**src/rtl/cpu_pkg.sv**
```systemverilog
// cpu_pkg: shared constants and types for the pipelined MIPS CPU
package cpu_pkg;
  localparam logic [31:0] TEXT_BASE_ADDR = 32'h0000_3000;
  localparam logic [31:0] DATA_BASE_ADDR = 32'h0000_0000;
  localparam logic [31:0] NOP_INST       = 32'h0000_0000;
  typedef enum logic {RUN, HALT} fetch_state_e;
endpackage

```
**src/rtl/if_fetch_stage_if.sv**
```systemverilog
// if_fetch_stage_if: fetch stage control, ROM port and observation bundle
interface if_fetch_stage_if #(parameter int IM_AW = 10);
  logic             stall;
  logic             redirect_valid;
  logic [31:0]      redirect_pc;
  logic [IM_AW-1:0] im_addr;
  logic [31:0]      im_rdata;
  logic [31:0]      IF_PC;
  logic [31:0]      ID_PC;
  logic [31:0]      id_inst;
  logic             id_valid;
  logic             fetch_fault;
  logic [31:0]      fetch_cnt;
  modport master (
    input  stall, redirect_valid, redirect_pc, im_rdata,
    output im_addr, IF_PC, ID_PC, id_inst, id_valid, fetch_fault, fetch_cnt
  );
  modport slave (
    output stall, redirect_valid, redirect_pc, im_rdata,
    input  im_addr, IF_PC, ID_PC, id_inst, id_valid, fetch_fault, fetch_cnt
  );
endinterface

```
**src/rtl/if_fetch_stage_if_id_reg.sv**
```systemverilog
// if_id_reg: IF/ID pipeline register with load, hold and bubble controls
module if_id_reg
  import cpu_pkg::*;
(
  input  logic        clk,
  input  logic        rst,
  input  logic        load_i,
  input  logic        bubble_i,
  input  logic [31:0] pc_i,
  input  logic [31:0] inst_i,
  output logic [31:0] pc_o,
  output logic [31:0] inst_o,
  output logic        valid_o
);
  logic [31:0] pc_q, inst_q;
  logic        valid_q;
  // bubble wins over load; neither means hold
  always_ff @(posedge clk or posedge rst) begin
    if (rst) begin
      pc_q    <= '0;
      inst_q  <= NOP_INST;
      valid_q <= 1'b0;
    end else if (bubble_i) begin
      pc_q    <= '0;
      inst_q  <= NOP_INST;
      valid_q <= 1'b0;
    end else if (load_i) begin
      pc_q    <= pc_i;
      inst_q  <= inst_i;
      valid_q <= 1'b1;
    end
  end
  assign pc_o    = pc_q;
  assign inst_o  = inst_q;
  assign valid_o = valid_q;
endmodule

```
**src/rtl/if_fetch_stage.sv**
```systemverilog
// if_fetch_stage: PC ownership, ROM addressing and IF/ID loading with stall, redirect and fault halt
module if_fetch_stage
  import cpu_pkg::*;
#(
  parameter logic [31:0] TEXT_BASE = TEXT_BASE_ADDR,
  parameter int          IM_DEPTH  = 1024,
  parameter int          IM_AW     = 10
) (
  input logic clk,
  input logic rst,
  if_fetch_stage_if.master bus
);
  fetch_state_e state_q;
  logic [31:0]  pc_q, pc_d, cnt_q, cnt_d, off, word;
  logic         fault_q, run, legal, mis, load, bubble, halt_d;
  // word index, legality and next-state selection in priority order
  always_comb begin
    off    = pc_q - TEXT_BASE;
    word   = {2'b00, off[31:2]};
    run    = state_q == RUN;
    legal  = pc_q[1:0] == 2'b00 && pc_q >= TEXT_BASE && word < 32'(IM_DEPTH);
    mis    = bus.redirect_pc[1:0] != 2'b00;
    halt_d = run && (bus.redirect_valid ? mis : !legal);
    bubble = !run || bus.redirect_valid || !legal;
    load   = run && !bus.redirect_valid && legal && !bus.stall;
    pc_d   = run && bus.redirect_valid && !mis ? bus.redirect_pc
           : load ? pc_q + 32'd4 : pc_q;
    cnt_d  = load ? cnt_q + 32'd1 : cnt_q;
  end
  // RUN/HALT state with PC, sticky fault and fetch counter; only rst leaves HALT
  always_ff @(posedge clk or posedge rst) begin
    if (rst) begin
      state_q <= RUN;
      pc_q    <= TEXT_BASE;
      fault_q <= 1'b0;
      cnt_q   <= '0;
    end else begin
      state_q <= halt_d ? HALT : state_q;
      fault_q <= fault_q || halt_d;
      pc_q    <= pc_d;
      cnt_q   <= cnt_d;
    end
  end
  if_id_reg u_if_id (
    .clk      (clk),
    .rst      (rst),
    .load_i   (load),
    .bubble_i (bubble),
    .pc_i     (pc_q),
    .inst_i   (bus.im_rdata),
    .pc_o     (bus.ID_PC),
    .inst_o   (bus.id_inst),
    .valid_o  (bus.id_valid)
  );
  assign bus.im_addr     = word[IM_AW-1:0];
  assign bus.IF_PC       = pc_q;
  assign bus.fetch_fault = fault_q;
  assign bus.fetch_cnt   = cnt_q;
endmodule

```
**src/flat_wrapper.sv**
```systemverilog
// flat-port wrapper written by rule: the top's interface ports become plain ports
module if_fetch_stage_flat import cpu_pkg::*;
#(
  parameter logic [31:0] TEXT_BASE = TEXT_BASE_ADDR,
  parameter int          IM_DEPTH  = 1024,
  parameter int          IM_AW     = 10
)
  (clk, rst, bus_stall, bus_redirect_valid, bus_redirect_pc, bus_im_rdata, bus_im_addr, bus_IF_PC, bus_ID_PC, bus_id_inst, bus_id_valid, bus_fetch_fault, bus_fetch_cnt);
  if_fetch_stage_if #(.IM_AW(IM_AW)) bus_i ();
  input logic clk;
  input logic rst;
  input wire logic [$bits(bus_i.stall)-1:0] bus_stall;
  input wire logic [$bits(bus_i.redirect_valid)-1:0] bus_redirect_valid;
  input wire logic [$bits(bus_i.redirect_pc)-1:0] bus_redirect_pc;
  input wire logic [$bits(bus_i.im_rdata)-1:0] bus_im_rdata;
  output wire logic [$bits(bus_i.im_addr)-1:0] bus_im_addr;
  output wire logic [$bits(bus_i.IF_PC)-1:0] bus_IF_PC;
  output wire logic [$bits(bus_i.ID_PC)-1:0] bus_ID_PC;
  output wire logic [$bits(bus_i.id_inst)-1:0] bus_id_inst;
  output wire logic [$bits(bus_i.id_valid)-1:0] bus_id_valid;
  output wire logic [$bits(bus_i.fetch_fault)-1:0] bus_fetch_fault;
  output wire logic [$bits(bus_i.fetch_cnt)-1:0] bus_fetch_cnt;
  assign bus_i.stall = bus_stall;
  assign bus_i.redirect_valid = bus_redirect_valid;
  assign bus_i.redirect_pc = bus_redirect_pc;
  assign bus_i.im_rdata = bus_im_rdata;
  assign bus_im_addr = bus_i.im_addr;
  assign bus_IF_PC = bus_i.IF_PC;
  assign bus_ID_PC = bus_i.ID_PC;
  assign bus_id_inst = bus_i.id_inst;
  assign bus_id_valid = bus_i.id_valid;
  assign bus_fetch_fault = bus_i.fetch_fault;
  assign bus_fetch_cnt = bus_i.fetch_cnt;
  if_fetch_stage #(.TEXT_BASE(TEXT_BASE), .IM_DEPTH(IM_DEPTH), .IM_AW(IM_AW)) u_core (.clk(clk), .rst(rst), .bus(bus_i));
endmodule
```
**config.mk**
```make
export PLATFORM = asap7
export DESIGN_NAME = if_fetch_stage_flat
export DESIGN_NICKNAME = d
export VERILOG_FILES = /design/src/rtl/cpu_pkg.sv /design/src/rtl/if_fetch_stage_if.sv /design/src/rtl/if_fetch_stage_if_id_reg.sv /design/src/rtl/if_fetch_stage.sv /design/src/flat_wrapper.sv
export SDC_FILE = /design/constraint.sdc
export NUM_CORES = 1
export LEC_CHECK = 0
export BUFFER_PORTS_ARGS = -buffer_cell BUFx2_ASAP7_75t_R
export CORE_ASPECT_RATIO = 2
export CORE_MARGIN = 2.5
export CORE_UTILIZATION = 52
export CORNER = TC
export DETAILED_ROUTE_END_ITERATION = 10
export MAX_ROUTING_LAYER = M5
export PLACE_DENSITY = 0.82
export SYNTH_ARGS = -nofsm -noshare
export SYNTH_HDL_FRONTEND = slang
export SYNTH_SLANG_ARGS = --single-unit
```
**constraint.sdc**
```tcl
# times in ps, capacitances in fF
create_clock -name clk -period 680 [get_ports clk]
set_input_delay 136 -clock clk [delete_from_list [all_inputs] [get_ports clk]]
set_output_delay 136 -clock clk [all_outputs]
set_load 2 [all_outputs]
```
==> results of run 1 <==
worst paths after layout:
kind	startpoint	end	slack [ps]	cells past startpoint
worst max register to register	u_core.bus.IF_PC[12]	u_core.bus.fetch_cnt[28]	261	6
min in group asynchronous	rst	u_core.bus.fetch_cnt[23]	100	2
max in group asynchronous	rst	u_core.bus.fetch_fault	439	3
worst max-delay path	u_core.bus.IF_PC[12]	u_core.bus.fetch_cnt[28]	261	6
worst min-delay path	u_core.bus.fetch_fault	u_core.bus.fetch_fault	54	1
worst min register to register	u_core.bus.fetch_fault	u_core.bus.fetch_fault	54	1
report_power, final:
group	switching, mW	leakage, nW	internal, mW
registers	0.00422	16.4	0.118
logic	0.0243	60.2	0.0167
clock network	0.0618	2.11	0.0386
total	0.0903	78.7	0.174
flip-flops by register name (all words and copies together) (netlist names):
register	flops
u_core.bus.fetch_cnt	32
u_core.u_if_id.inst_o	32
u_core.bus.IF_PC	30
u_core.u_if_id.pc_o	11
u_core.bus.fetch_fault	1
u_core.state_q	1
per-stage QoR:
stage	power, mW	util
2_1_floorplan	0.156	-
3_3_place_gp	0.167	0.659
3_5_place_dp	0.167	0.659
4_1_cts	0.266	0.671
5_1_grt	0.274	0.671
6_report	0.264	0.671
critical path: cells and delay by family (launching register included):
kind / cells / cell delay (ps)
xor+xnor: 1 / 15
simple gates: 5 / 302
flops: 1 / 74
cells by family (layout without fill, tap and decap cells):
logic type | after synthesis | in the layout | synth area share
simple gates | 188 | 188 | 0.211
buf+inv | 172 | 318 | 0.113
flops | 107 | 107 | 0.498
compound gates | 90 | 90 | 0.110
xor+xnor | 34 | 34 | 0.0673
other cells | 2 | 129 | 0.00107
per-layer routing:
metal | wire length, um | GRT usage | vias to the layer above | share of wire
M7 | 0 | - | - | 0
M6 | 0 | - | 0 | 0
M5 | 160 | 0.0369 | 0 | 0.080
M4 | 282 | 0.0511 | 104 | 0.14
M3 | 881 | 0.143 | 374 | 0.44
M2 | 677 | 0.146 | 3041 | 0.34
M1 | - | - | 2228 | -
cell type report:
| type | count | area [um^2] |
|---|---|---|
| fillers | 869 | 50.1 |
| flip-flops and latches | 107 | 40.6 |
| multi-input cells | 312 | 31.6 |
| repair buffers | 188 | 13.7 |
| tie cells | 129 | 5.64 |
| inverters | 114 | 5.03 |
| well taps | 128 | 3.73 |
| clock buffers | 11 | 1.30 |
| clock inverters | 5 | 0.423 |
cells in the mapped netlist, drive strengths merged:
master | count | area, um^2
INV | 114 | 4.99
DFFASRHQN | 107 | 40.6
AND2 | 93 | 8.14
AO21 | 59 | 5.16
BUF | 58 | 4.23
XNOR2 | 34 | 5.48
OR3 | 19 | 1.66
OR4 | 18 | 1.84
NAND2 | 17 | 1.49
OA211 | 13 | 1.52
NOR2 | 10 | 0.875
OR2 | 8 | 0.700
AND4 | 7 | 0.714
AND3 | 6 | 0.525
OA21 | 5 | 0.510
OR5 | 5 | 0.583
AND5 | 4 | 0.467
OAI21 | 4 | 0.467
AOI21 | 3 | 0.350
AO221 | 2 | 0.292
AO22 | 1 | 0.131
AOI221 | 1 | 0.204
AOI22 | 1 | 0.146
NAND3 | 1 | 0.160
OAI22 | 1 | 0.146
TIEHI | 1 | 0.0437
TIELO | 1 | 0.0437
==> out/results.md, run 1 <==
| Parameter | Reported | Unit |
|:---|:---|:---|
| Clock buffers created by TritonCTS | 9 | - |
| Hold buffer count at cts | 0 | - |
| Leakage Power | 78.7 | nW |
| Router iterations before antenna repair | 4 | - |
| Antenna fix cells | 0 | - |
| Worst-case headroom to the max-slew limit | 0.271 | - |
| Commonest cells after routing, fill and taps aside | BUFx2_ASAP7_75t_R (185), INVx1_ASAP7_75t_R (112), DFFASRHQNx1_ASAP7_75t_R (107), TIEHIx1_ASAP7_75t_R (107), AND2x2_ASAP7_75t_R (93) | - |
| Average wire length per cell after detail routing | 2.01 | um |
| Root buf cell | BUFx4_ASAP7_75t_R | - |
| CTS Sinks | 107 | - |
| CP max FO | 17 | - |
| Data arrival time at the worst-slack endpoint | 467 | ps |
| Commonest non-fill, non-tap cell in the layout | BUFx2_ASAP7_75t_R | - |
| DRT antenna net count | 0 | - |
| Post-route non-filler standard cell count | 994 | - |
| Setup repair after global routing missed its margin | no | - |
| Htree depth | 3 | - |
| Clock-pin slew on the worst setup and hold paths | 30 | ps |
| Total negative setup slack | 0 | ps |
| Highest clock rate | 2.39 | GHz |
| Clock latency reported for the late side of the worst-skew pair | 68 | ps |
| Synth-to-Final Area Change | 25.3 | % |
| Number of instances in the placed design | 978 | - |
| Minimum clock period after layout | 419 | ps |
| Category of the worst setup path capture point | flop | - |
| Total number of yosys warnings | 1 | - |
| DP Area | 100 | um^2 |
| Fraction of the yosys area taken by sequential cells | 0.498 | - |
| Total number of placement rows | 64 | - |
| VDD IR-drop max | 1.07 | mV |
| Slew of the pin with the lowest slew margin | 233 | ps |
| Synth Instances | 593 | - |
| Worst Slack Setup Final | 261 | ps |
| Total detailed-routing wirelength | 2000 | um |
| Per-instance average area after synthesis | 0.137 | um^2 |
| Part of the cycle the worst path needs | 0.616 | - |
| DRC | 0 | - |
| Avg Vias per Cell | 5.78 | - |
| Grt total ovfl | 0 | - |
| HPWL reported at the end of detailed placement | 1630 | um |
| Die boundary height | 22.7 | um |
| Kind of launch point of the worst setup path | flop | - |
| Number of max-slew violations in the final report | 0 | - |
| Maximum number of pins on one net before global-route repair | 68 | - |
| Post-CTS setup buffer count | 0 | - |
| Worst hold slack | 54.2 | ps |
| Final hold violation count | 0 | - |
| Combined global-route utilization of all metal layers | 0.0995 | - |
| Via count of the first global-routing pass | 5,569 | - |
| CP Cell Sequence | OR2x2 -> OR3x1 -> OR5x1 -> OR4x1 -> OR5x1 -> XNOR2x1 | - |
| Path class of the lowest-slack min-delay path | flop to flop | - |
| Number of synthesized register bits | 107 | - |
| Slowest cell on the critical path | OR5x1_ASAP7_75t_R | - |
| Power density normalized to cell area | 2590 | nW/um^2 |
| Post-cts gate resize count | 0 | - |
| Critical path required time | 728 | ps |
| Fin Clk Skew | 5.09 | ps |
| Cell occurring most often along the worst timing path | OR5x1_ASAP7_75t_R | - |
| Maximum Capacitance Violations | 0 | - |
| Final Net Count | 929 | - |
| Area of the die | 314 | um^2 |
| Cell Area, Synth | 81.4 | um^2 |
| Unique cell type count in the Yosys netlist | 28 | - |
| Summed area of non-filler cells in the final layout | 102 | um^2 |
| TritonCTS clock tree | built | - |
| First-iteration detailed-routing DRC count | 154 | - |
| Slowest stage delay, CP | 97 | ps |
| Fraction of final layout cells with drive strength greater than 1 | 0.412 | - |
| Std-Cell Core Area | 152 | um^2 |
| Final setup violating endpoints | 0 | - |
| Horizontal extent of the die | 13.8 | um |
| Ports | 208 | - |
| Bufs on Longest Clock Path | 2 | - |
| Pre-CTS setup slack | 199 | ps |
| Count of input and output buffers | 185 | - |
| Global-route wire length before repair | 3060 | um |
| Via count | 5,747 | - |
| Run status | finished clean | - |
| Routability Congestion | 0.563 | - |
| Effective utilization at floorplan | 0.535 | - |
| Critical setup path kind | flop to flop | - |
No activity file was read; power rests on OpenSTA's default activity.
==> inputs of run 2 (changes only) <==
--- a/config.mk
+++ b/config.mk
@@ -5,14 +5,15 @@
 export SDC_FILE = /design/constraint.sdc
 export NUM_CORES = 1
 export LEC_CHECK = 0
+export ABC_AREA = 1
 export BUFFER_PORTS_ARGS = -buffer_cell BUFx2_ASAP7_75t_R
 export CORE_ASPECT_RATIO = 2
 export CORE_MARGIN = 2.5
-export CORE_UTILIZATION = 52
+export CORE_UTILIZATION = 48
 export CORNER = TC
 export DETAILED_ROUTE_END_ITERATION = 10
 export MAX_ROUTING_LAYER = M5
-export PLACE_DENSITY = 0.82
+export PLACE_DENSITY = 0.79
 export SYNTH_ARGS = -nofsm -noshare
 export SYNTH_HDL_FRONTEND = slang
 export SYNTH_SLANG_ARGS = --single-unit
==> constraint.sdc (replaced) <==
# times in ps, capacitances in fF
create_clock -name clk -period 349 [get_ports clk]
set_input_delay 69.8 -clock clk [delete_from_list [all_inputs] [get_ports clk]]
set_output_delay 69.8 -clock clk [all_outputs]
set_load 2 [all_outputs]
==> run 2 against run 1 <==
Against the previous run: clock skew up 0.59 ps; critical path depth up 4; die area up 10%; count of clock-buffer cells in the layout up 3; sequential share of layout area down 3.3 points; worst hold slack worse by 39 ps; global-route usage up 0.38 points; first-iteration DRC count down 17%; via count up 8.6%.
==> out/results.md, run 2 <==
| Parameter | Reported | Unit |
|:---|:---|:---|
| Fraction of the yosys area taken by sequential cells | 0.472 | - |
| Htree depth | 3 | - |
| Routability Congestion | 0.627 | - |
| Total number of placement rows | 69 | - |
| Proportion of synthesized flip-flops having asynchronous set or reset | 1.00 | - |
| Minimum clock period after layout | 341 | ps |
| Grt total ovfl | 0 | - |
| Ports | 208 | - |
| Worst-case headroom to the max-slew limit | 0.597 | - |
| Root buf cell | BUFx4_ASAP7_75t_R | - |
| Average wire length per cell after detail routing | 2.20 | um |
| Data arrival time at the worst-slack endpoint | 392 | ps |
| Combined global-route utilization of all metal layers | 0.103 | - |
| First-iteration detailed-routing DRC count | 128 | - |
| Fin Clk Skew | 5.68 | ps |
| Register area | 40.6 | um^2 |
| Via count of the first global-routing pass | 5,969 | - |
| Synth-to-Final Area Change | 29.7 | % |
| Horizontal extent of the die | 14.5 | um |
| HPWL reported at the end of detailed placement | 1930 | um |
| Avg Vias per Cell | 5.91 | - |
| Total number of yosys warnings | 1 | - |
| Combinational group share of total power | 0.144 | - |
| Sequential share of power | 0.437 | - |
| Power density normalized to cell area | 4760 | nW/um^2 |
| Fraction of final layout cells with drive strength greater than 1 | 0.365 | - |
| Ys flop type | DFFASRHQNx1_ASAP7_75t_R | - |
| Std-Cell Core Area | 175 | um^2 |
| Global-route wire length before repair | 3430 | um |
| Die boundary height | 23.9 | um |
| Maximum number of pins on one net before global-route repair | 43 | - |
| Synth top area share | 0.472 | - |
| Number of max-slew violations in the final report | 0 | - |
| Slew of the pin with the lowest slew margin | 129 | ps |
| CTS Sinks | 107 | - |
| Hold buffer count at cts | 0 | - |
| Footprint of the multi-input gates | 35.6 | um^2 |
| Category of the worst setup path capture point | flop | - |
| Per-instance average area after synthesis | 0.144 | um^2 |
| Final hold violation count | 0 | - |
| Clock latency reported for the late side of the worst-skew pair | 67 | ps |
| Number of instances in the placed design | 1,023 | - |
| Run status | finished clean | - |
| Clock buffers created by TritonCTS | 9 | - |
| Critical path required time | 400 | ps |
| Portion of total power attributed to the clock network | 0.418 | - |
| TritonCTS clock tree | built | - |
| Setup repair after global routing missed its margin | yes | - |
| Area of the die | 346 | um^2 |
| Top cells by count, synth | INVx1_ASAP7_75t_R (129), DFFASRHQNx1_ASAP7_75t_R (107), AO22x1_ASAP7_75t_R (50) | - |
| Antenna fix cells | 0 | - |
| Bufs on Longest Clock Path | 2 | - |
| Path class of the lowest-slack min-delay path | input pin to flop | - |
| Effective utilization at floorplan | 0.490 | - |
| Clock-pin slew on the worst setup and hold paths | 31 | ps |
| Total detailed-routing wirelength | 2320 | um |
| M3 wire len | 1140 | um |
| Via count | 6,242 | - |
| Total net switching power | 0.169 | mW |
| DRT antenna net count | 0 | - |
| Final setup violating endpoints | 0 | - |
| Count of input and output buffers | 185 | - |
| CP max FO | 6 | - |
| Largest cells by area after synthesis | DFFASRHQNx1_ASAP7_75t_R (47%), AO22x1_ASAP7_75t_R (7.6%), INVx1_ASAP7_75t_R (6.6%) | - |
| Dominant cell type by area after synthesis | DFFASRHQNx1_ASAP7_75t_R | - |
| Total negative setup slack | 0 | ps |
| Commonest cells after routing, fill and taps aside | BUFx2_ASAP7_75t_R (185), INVx1_ASAP7_75t_R (128), DFFASRHQNx1_ASAP7_75t_R (107), TIEHIx1_ASAP7_75t_R (107), AO22x1_ASAP7_75t_R (50) | - |
| Fillcell total | 953 | - |
| Number of synthesized register bits | 107 | - |
| Maximum Capacitance Violations | 0 | - |
| Sw frac | 0.319 | - |
| Highest clock rate | 2.93 | GHz |
| Critical setup path kind | flop to flop | - |
| Kind of launch point of the worst setup path | flop | - |
| Router iterations before antenna repair | 3 | - |
| Final Net Count | 981 | - |
| Synth Instances | 597 | - |
| Total design power | 0.530 | mW |
| VDD IR-drop max | 2.23 | mV |
| Internal Pwr Total | 0.361 | mW |
| Part of the cycle the worst path needs | 0.977 | - |
| Commonest non-fill, non-tap cell in the layout | BUFx2_ASAP7_75t_R | - |
| Cell Area, Synth | 85.8 | um^2 |
| M2 Wirelength | 639 | um |
| Unique cell type count in the Yosys netlist | 35 | - |
| M4 routed wirelength | 299 | um |
| DRC | 0 | - |
| Leakage Power | 88.4 | nW |
| Post-route non-filler standard cell count | 1,056 | - |
| Most instantiated library cell after synthesis | INVx1_ASAP7_75t_R | - |
run 2: cell count changes after synthesis, moves of 29 or more:
cell                 delta
AND2x2_ASAP7_75t_R     -73
AO22x1_ASAP7_75t_R     +49
AO21x1_ASAP7_75t_R     -45
NOR2x1_ASAP7_75t_R     +33
NAND2x1_ASAP7_75t_R    +31
XNOR2x2_ASAP7_75t_R    -31
XOR2x2_ASAP7_75t_R     +29
run 2: cell families after synthesis:
kind of cell,Yosys count,synth area share
AOI/OAI and AO/OA,107,0.155
xor gates and xnor gates,30,0.0560
buffers and inverters,187,0.115
DFF,107,0.472
other,2,0.00102
and+or+nand+nor,164,0.201
run 2: final timing paths:
check	startpoint	end	slack (ps)	cells past startpoint
worst min-delay path	bus_im_rdata[24]	u_core.u_if_id.inst_o[24]	16	2
max in group asynchronous	rst	u_core.bus.IF_PC[28]	230	3
min in group asynchronous	rst	u_core.bus.fetch_cnt[8]	19	2
worst max-delay path	u_core.bus.IF_PC[22]	u_core.bus.fetch_cnt[9]	8	10
worst max register to register	u_core.bus.IF_PC[22]	u_core.bus.fetch_cnt[9]	8	10
worst min register to register	u_core.bus.fetch_cnt[28]	u_core.bus.fetch_cnt[28]	57	1
run 2: per-stage QoR:
step	area, um^2	hold WS [ps]	setup slack (ps)	utilization
after floorplan	91.4	55.3	17.9	-
after global placement	108	57.3	6.10	0.615
after detailed placement	108	58.1	2.87	0.615
after CTS	110	14.3	0.573	0.627
after global routing	111	11.8	-5.67	0.636
final	111	15.7	7.92	0.636
run 2: repair_timing:
item | in CTS | in global routing
setup buffers | 1 | 15
cloned | 0 | 1
endpoints found under the setup margin | 1 | 32
gates resized for setup | 0 | 3
pin swaps | 0 | 3
run 2: routing by layer:
| layer | part of all wire | track usage | up-vias |
|---|---|---|---|
| M1 | - | - | 2339 |
| M2 | 0.28 | 0.131 | 3345 |
| M3 | 0.49 | 0.166 | 413 |
| M4 | 0.13 | 0.0468 | 145 |
| M5 | 0.10 | 0.0459 | 0 |
| M6 | 0 | - | 0 |
| M7 | 0 | - | - |
run 2: layout make-up:
class | instances | share of cell area
flip-flops and latches | 107 | 0.364
multi-input cells | 302 | 0.320
repair buffers | 228 | 0.156
inverters | 136 | 0.0546
tie cells | 129 | 0.0507
well taps | 138 | 0.0361
clock buffers | 14 | 0.0169
clock inverters | 2 | 0.00131
run 2: worst max-delay path: stages, from the launching register on:
cell and delay (ps):
DFFASRHQNx1_ASAP7_75t_R 75, NAND2x1_ASAP7_75t_R 21, NOR2x1_ASAP7_75t_R 23, NAND3x2_ASAP7_75t_R 26, NOR3x2_ASAP7_75t_R 24, BUFx6f_ASAP7_75t_R 27, NAND3x2_ASAP7_75t_R 14, NOR3x1_ASAP7_75t_R 20
NAND3x1_ASAP7_75t_R 32, NOR2x1_ASAP7_75t_R 25, XOR2x2_ASAP7_75t_R 37
run 2: power by group through the flow:
| stage | clock [mW] | combinational (mW) | sequential, mW |
|---|---|---|---|
| 3_5_place_dp | 0 | 0.0746 | 0.240 |
| 6_report | 0.222 | 0.0765 | 0.232 |
| 3_3_place_gp | 0 | 0.0742 | 0.240 |
| 4_1_cts | 0.224 | 0.0749 | 0.232 |
| 5_1_grt | 0.234 | 0.0815 | 0.232 |
| 2_1_floorplan | 0 | 0.0527 | 0.240 |
==> inputs of run 3 (changes only) <==
--- a/config.mk
+++ b/config.mk
@@ -12,6 +12,7 @@
 export CORE_UTILIZATION = 48
 export CORNER = TC
 export DETAILED_ROUTE_END_ITERATION = 10
+export GPL_TIMING_DRIVEN = 0
 export MAX_ROUTING_LAYER = M5
 export PLACE_DENSITY = 0.79
 export SYNTH_ARGS = -nofsm -noshare
==> run 3 against run 2 <==
Against the previous run: the run now ends with negative setup slack unresolved; sequential power about the same; fmax is 2.3% lower; critical path depth shrank 1; worst setup slack worse by 8.1 ps; count of clock-buffer cells in the layout fell by 4; cell area increased by 2.5%; first-iteration DRC count grew 59%; clock skew shrank 0.82 ps; non-clock buffer count grew 31; global-route usage is 0.12 points higher; critical path type unchanged.
==> out/results.md, run 3 (synthesis gave the netlist of run 2 again) <==
| Parameter | Reported | Unit |
|:---|:---|:---|
| M4 routed wirelength | 276 | um |
| Grt total ovfl | 0 | - |
| Ports | 208 | - |
| Std-Cell Core Area | 175 | um^2 |
| Internal Pwr Total | 0.331 | mW |
| Highest clock rate | 2.86 | GHz |
| Slowest stage delay, CP | 80 | ps |
| Run status | finished, violations left | - |
| Antenna fix cells | 0 | - |
| Violations in the final reports | negative setup slack | - |
| Area of the die | 346 | um^2 |
| Register area | 40.6 | um^2 |
| Leakage Power | 92.9 | nW |
| Part of the cycle the worst path needs | 1.00 | - |
| Origin of the critical flop-to-flop path | u_core.bus.IF_PC[20] | - |
| Via count of the first global-routing pass | 6,160 | - |
| HPWL reported at the end of detailed placement | 1950 | um |
| First-iteration detailed-routing DRC count | 203 | - |
| Category of the worst setup path capture point | flop | - |
| Htree depth | 3 | - |
| Fillcell total | 941 | - |
| CP max FO | 7 | - |
| Data arrival time at the worst-slack endpoint | 402 | ps |
| Average wire length per cell after detail routing | 2.13 | um |
| Commonest non-fill, non-tap cell in the layout | BUFx2_ASAP7_75t_R | - |
| Final setup violating endpoints | 1 | - |
| Minimum clock period after layout | 349 | ps |
| Synth-to-Final Area Change | 33.0 | % |
| Slowest cell on the critical path | DFFASRHQNx1_ASAP7_75t_R | - |
| VDD IR-drop max | 2.39 | mV |
| Power density normalized to cell area | 4490 | nW/um^2 |
| Portion of total power attributed to the clock network | 0.385 | - |
| Path class of the lowest-slack min-delay path | input pin to async pin | - |
| Worst r2r dst | u_core.bus.fetch_cnt[31] | - |
| Clock latency reported for the late side of the worst-skew pair | 68 | ps |
| DRT antenna net count | 0 | - |
| Commonest cells after routing, fill and taps aside | BUFx2_ASAP7_75t_R (229), INVx1_ASAP7_75t_R (128), DFFASRHQNx1_ASAP7_75t_R (107), TIEHIx1_ASAP7_75t_R (107), AO22x1_ASAP7_75t_R (50) | - |
| Global-route wire length before repair | 3440 | um |
| Router iterations before antenna repair | 3 | - |
| M2 Wirelength | 653 | um |
| Final hold violation count | 0 | - |
| Root buf cell | BUFx4_ASAP7_75t_R | - |
| DRC | 0 | - |
| Total number of placement rows | 69 | - |
| Combinational group share of total power | 0.162 | - |
| Count of input and output buffers | 185 | - |
| Clock-pin slew on the worst setup and hold paths | 34 | ps |
| M3 wire len | 1110 | um |
| Sw frac | 0.353 | - |
| TritonCTS clock tree | built | - |
| Routability Congestion | 0.642 | - |
| Worst-case headroom to the max-slew limit | 0.711 | - |
| Horizontal extent of the die | 14.5 | um |
| Final Net Count | 1,011 | - |
| Number of instances in the placed design | 1,049 | - |
| Critical path required time | 401 | ps |
| CP Cell Sequence | NAND2x1 -> NOR2x2 -> NAND3x2 -> NOR3x2 -> NAND2x2 -> NOR3x2 -> NAND3x2 -> NOR3x1 -> XOR2x2 | - |
| Clock buffers created by TritonCTS | 9 | - |
| Total design power | 0.512 | mW |
| Maximum number of pins on one net before global-route repair | 45 | - |
| Post-route non-filler standard cell count | 1,086 | - |
| Worst reg-to-reg path cell count | 9 | - |
| Total detailed-routing wirelength | 2320 | um |
| Fin Clk Skew | 4.87 | ps |
| Total net switching power | 0.181 | mW |
| Worst Slack Setup Final | -0.186 | ps |
| Bufs on Longest Clock Path | 2 | - |
| Hold buffer count at cts | 0 | - |
| Kind of launch point of the worst setup path | flop | - |
| Number of max-slew violations in the final report | 0 | - |
| Worst-case register-to-register setup slack | -0.2 | ps |
| Die boundary height | 23.9 | um |
| Effective utilization at floorplan | 0.490 | - |
| Maximum Capacitance Violations | 0 | - |
| Sequential share of power | 0.452 | - |
| Via count | 6,363 | - |
| Setup repair after global routing missed its margin | yes | - |
| CTS Sinks | 107 | - |
| Critical setup path kind | flop to flop | - |
| Avg Vias per Cell | 5.86 | - |
| Combined global-route utilization of all metal layers | 0.104 | - |
| Footprint of the multi-input gates | 35.7 | um^2 |
| Slew of the pin with the lowest slew margin | 92.4 | ps |
| Fraction of final layout cells with drive strength greater than 1 | 0.390 | - |
==> run 3: cell count changes in the layout (fill, tap and decap cells not counted), sizes merged <==
cell / previous run / this run
NAND2: 53 / 52
BUF: 242 / 269
INV: 138 / 141
CKINVDC: 0 / 1
==> run 3: critical path: cells and delay by family (launching register included) <==
kind,cells,cell delay (ps)
AND/OR/NAND/NOR,8,213
flip-flops,1,80
XOR/XNOR,1,35
==> run 3: worst max-delay path by stage <==
stage / cells past startpoint / slack [ps] / endpoint / from
floorplan: 10 / 18 / u_core.bus.fetch_cnt[31] / u_core.bus.IF_PC[12]
global placement: 10 / -14 / u_core.bus.IF_PC[23] / u_core.bus.IF_PC[12]
detailed placement: 10 / -17 / u_core.bus.fetch_cnt[31] / u_core.bus.IF_PC[12]
CTS: 9 / -6 / u_core.bus.fetch_cnt[31] / u_core.bus.IF_PC[20]
global route: 9 / -14 / u_core.bus.fetch_cnt[31] / u_core.bus.IF_PC[23]
finish: 9 / -0.2 / u_core.bus.fetch_cnt[31] / u_core.bus.IF_PC[20]
==> run 3: stage by stage <==
step	util	setup TNS (ps)	setup WS, ps	hold slack (ps)	area, um^2
floorplan	-	0	17.9	55.3	91.4
global placement	0.622	-237	-13.9	57.2	109
detailed placement	0.627	-358	-17.2	57.8	110
CTS	0.647	-20.7	-6.29	11.2	113
global route	0.652	-171	-13.7	8.78	114
finish	0.652	-0.186	-0.186	12.4	114
==> run 3: power by group through the flow <==
stage	logic, mW	clock network (mW)	registers [mW]
6_report	0.0832	0.197	0.232
4_1_cts	0.0815	0.200	0.232
3_5_place_dp	0.0794	0	0.240
2_1_floorplan	0.0527	0	0.240
5_1_grt	0.0886	0.211	0.232
3_3_place_gp	0.0755	0	0.241
==> run 3: per-layer routing <==
metal,vias up,part of all wire,GRT usage
M1,2397,-,-
M2,3386,0.28,0.134
M3,414,0.48,0.164
M4,166,0.12,0.0425
M5,0,0.12,0.0539
M6,0,0,-
M7,-,0,-
==> run 3: repair_timing <==
item	CTS	global route
hold endpoints to repair	0	0
setup buffers	14	7
endpoints found under the setup margin	48	51
pin swaps	6	6
gates resized for setup	4	11
==> run 3: layout make-up <==
type / instances / area share
tap: 138 / 0.0352
buffer: 51 / 0.0342
inverter: 136 / 0.0532
tie: 129 / 0.0494
multi-input combinational: 301 / 0.313
clock inverter: 6 / 0.00677
timing repair buffer: 208 / 0.143
sequential: 107 / 0.355
clock buffer: 10 / 0.00983
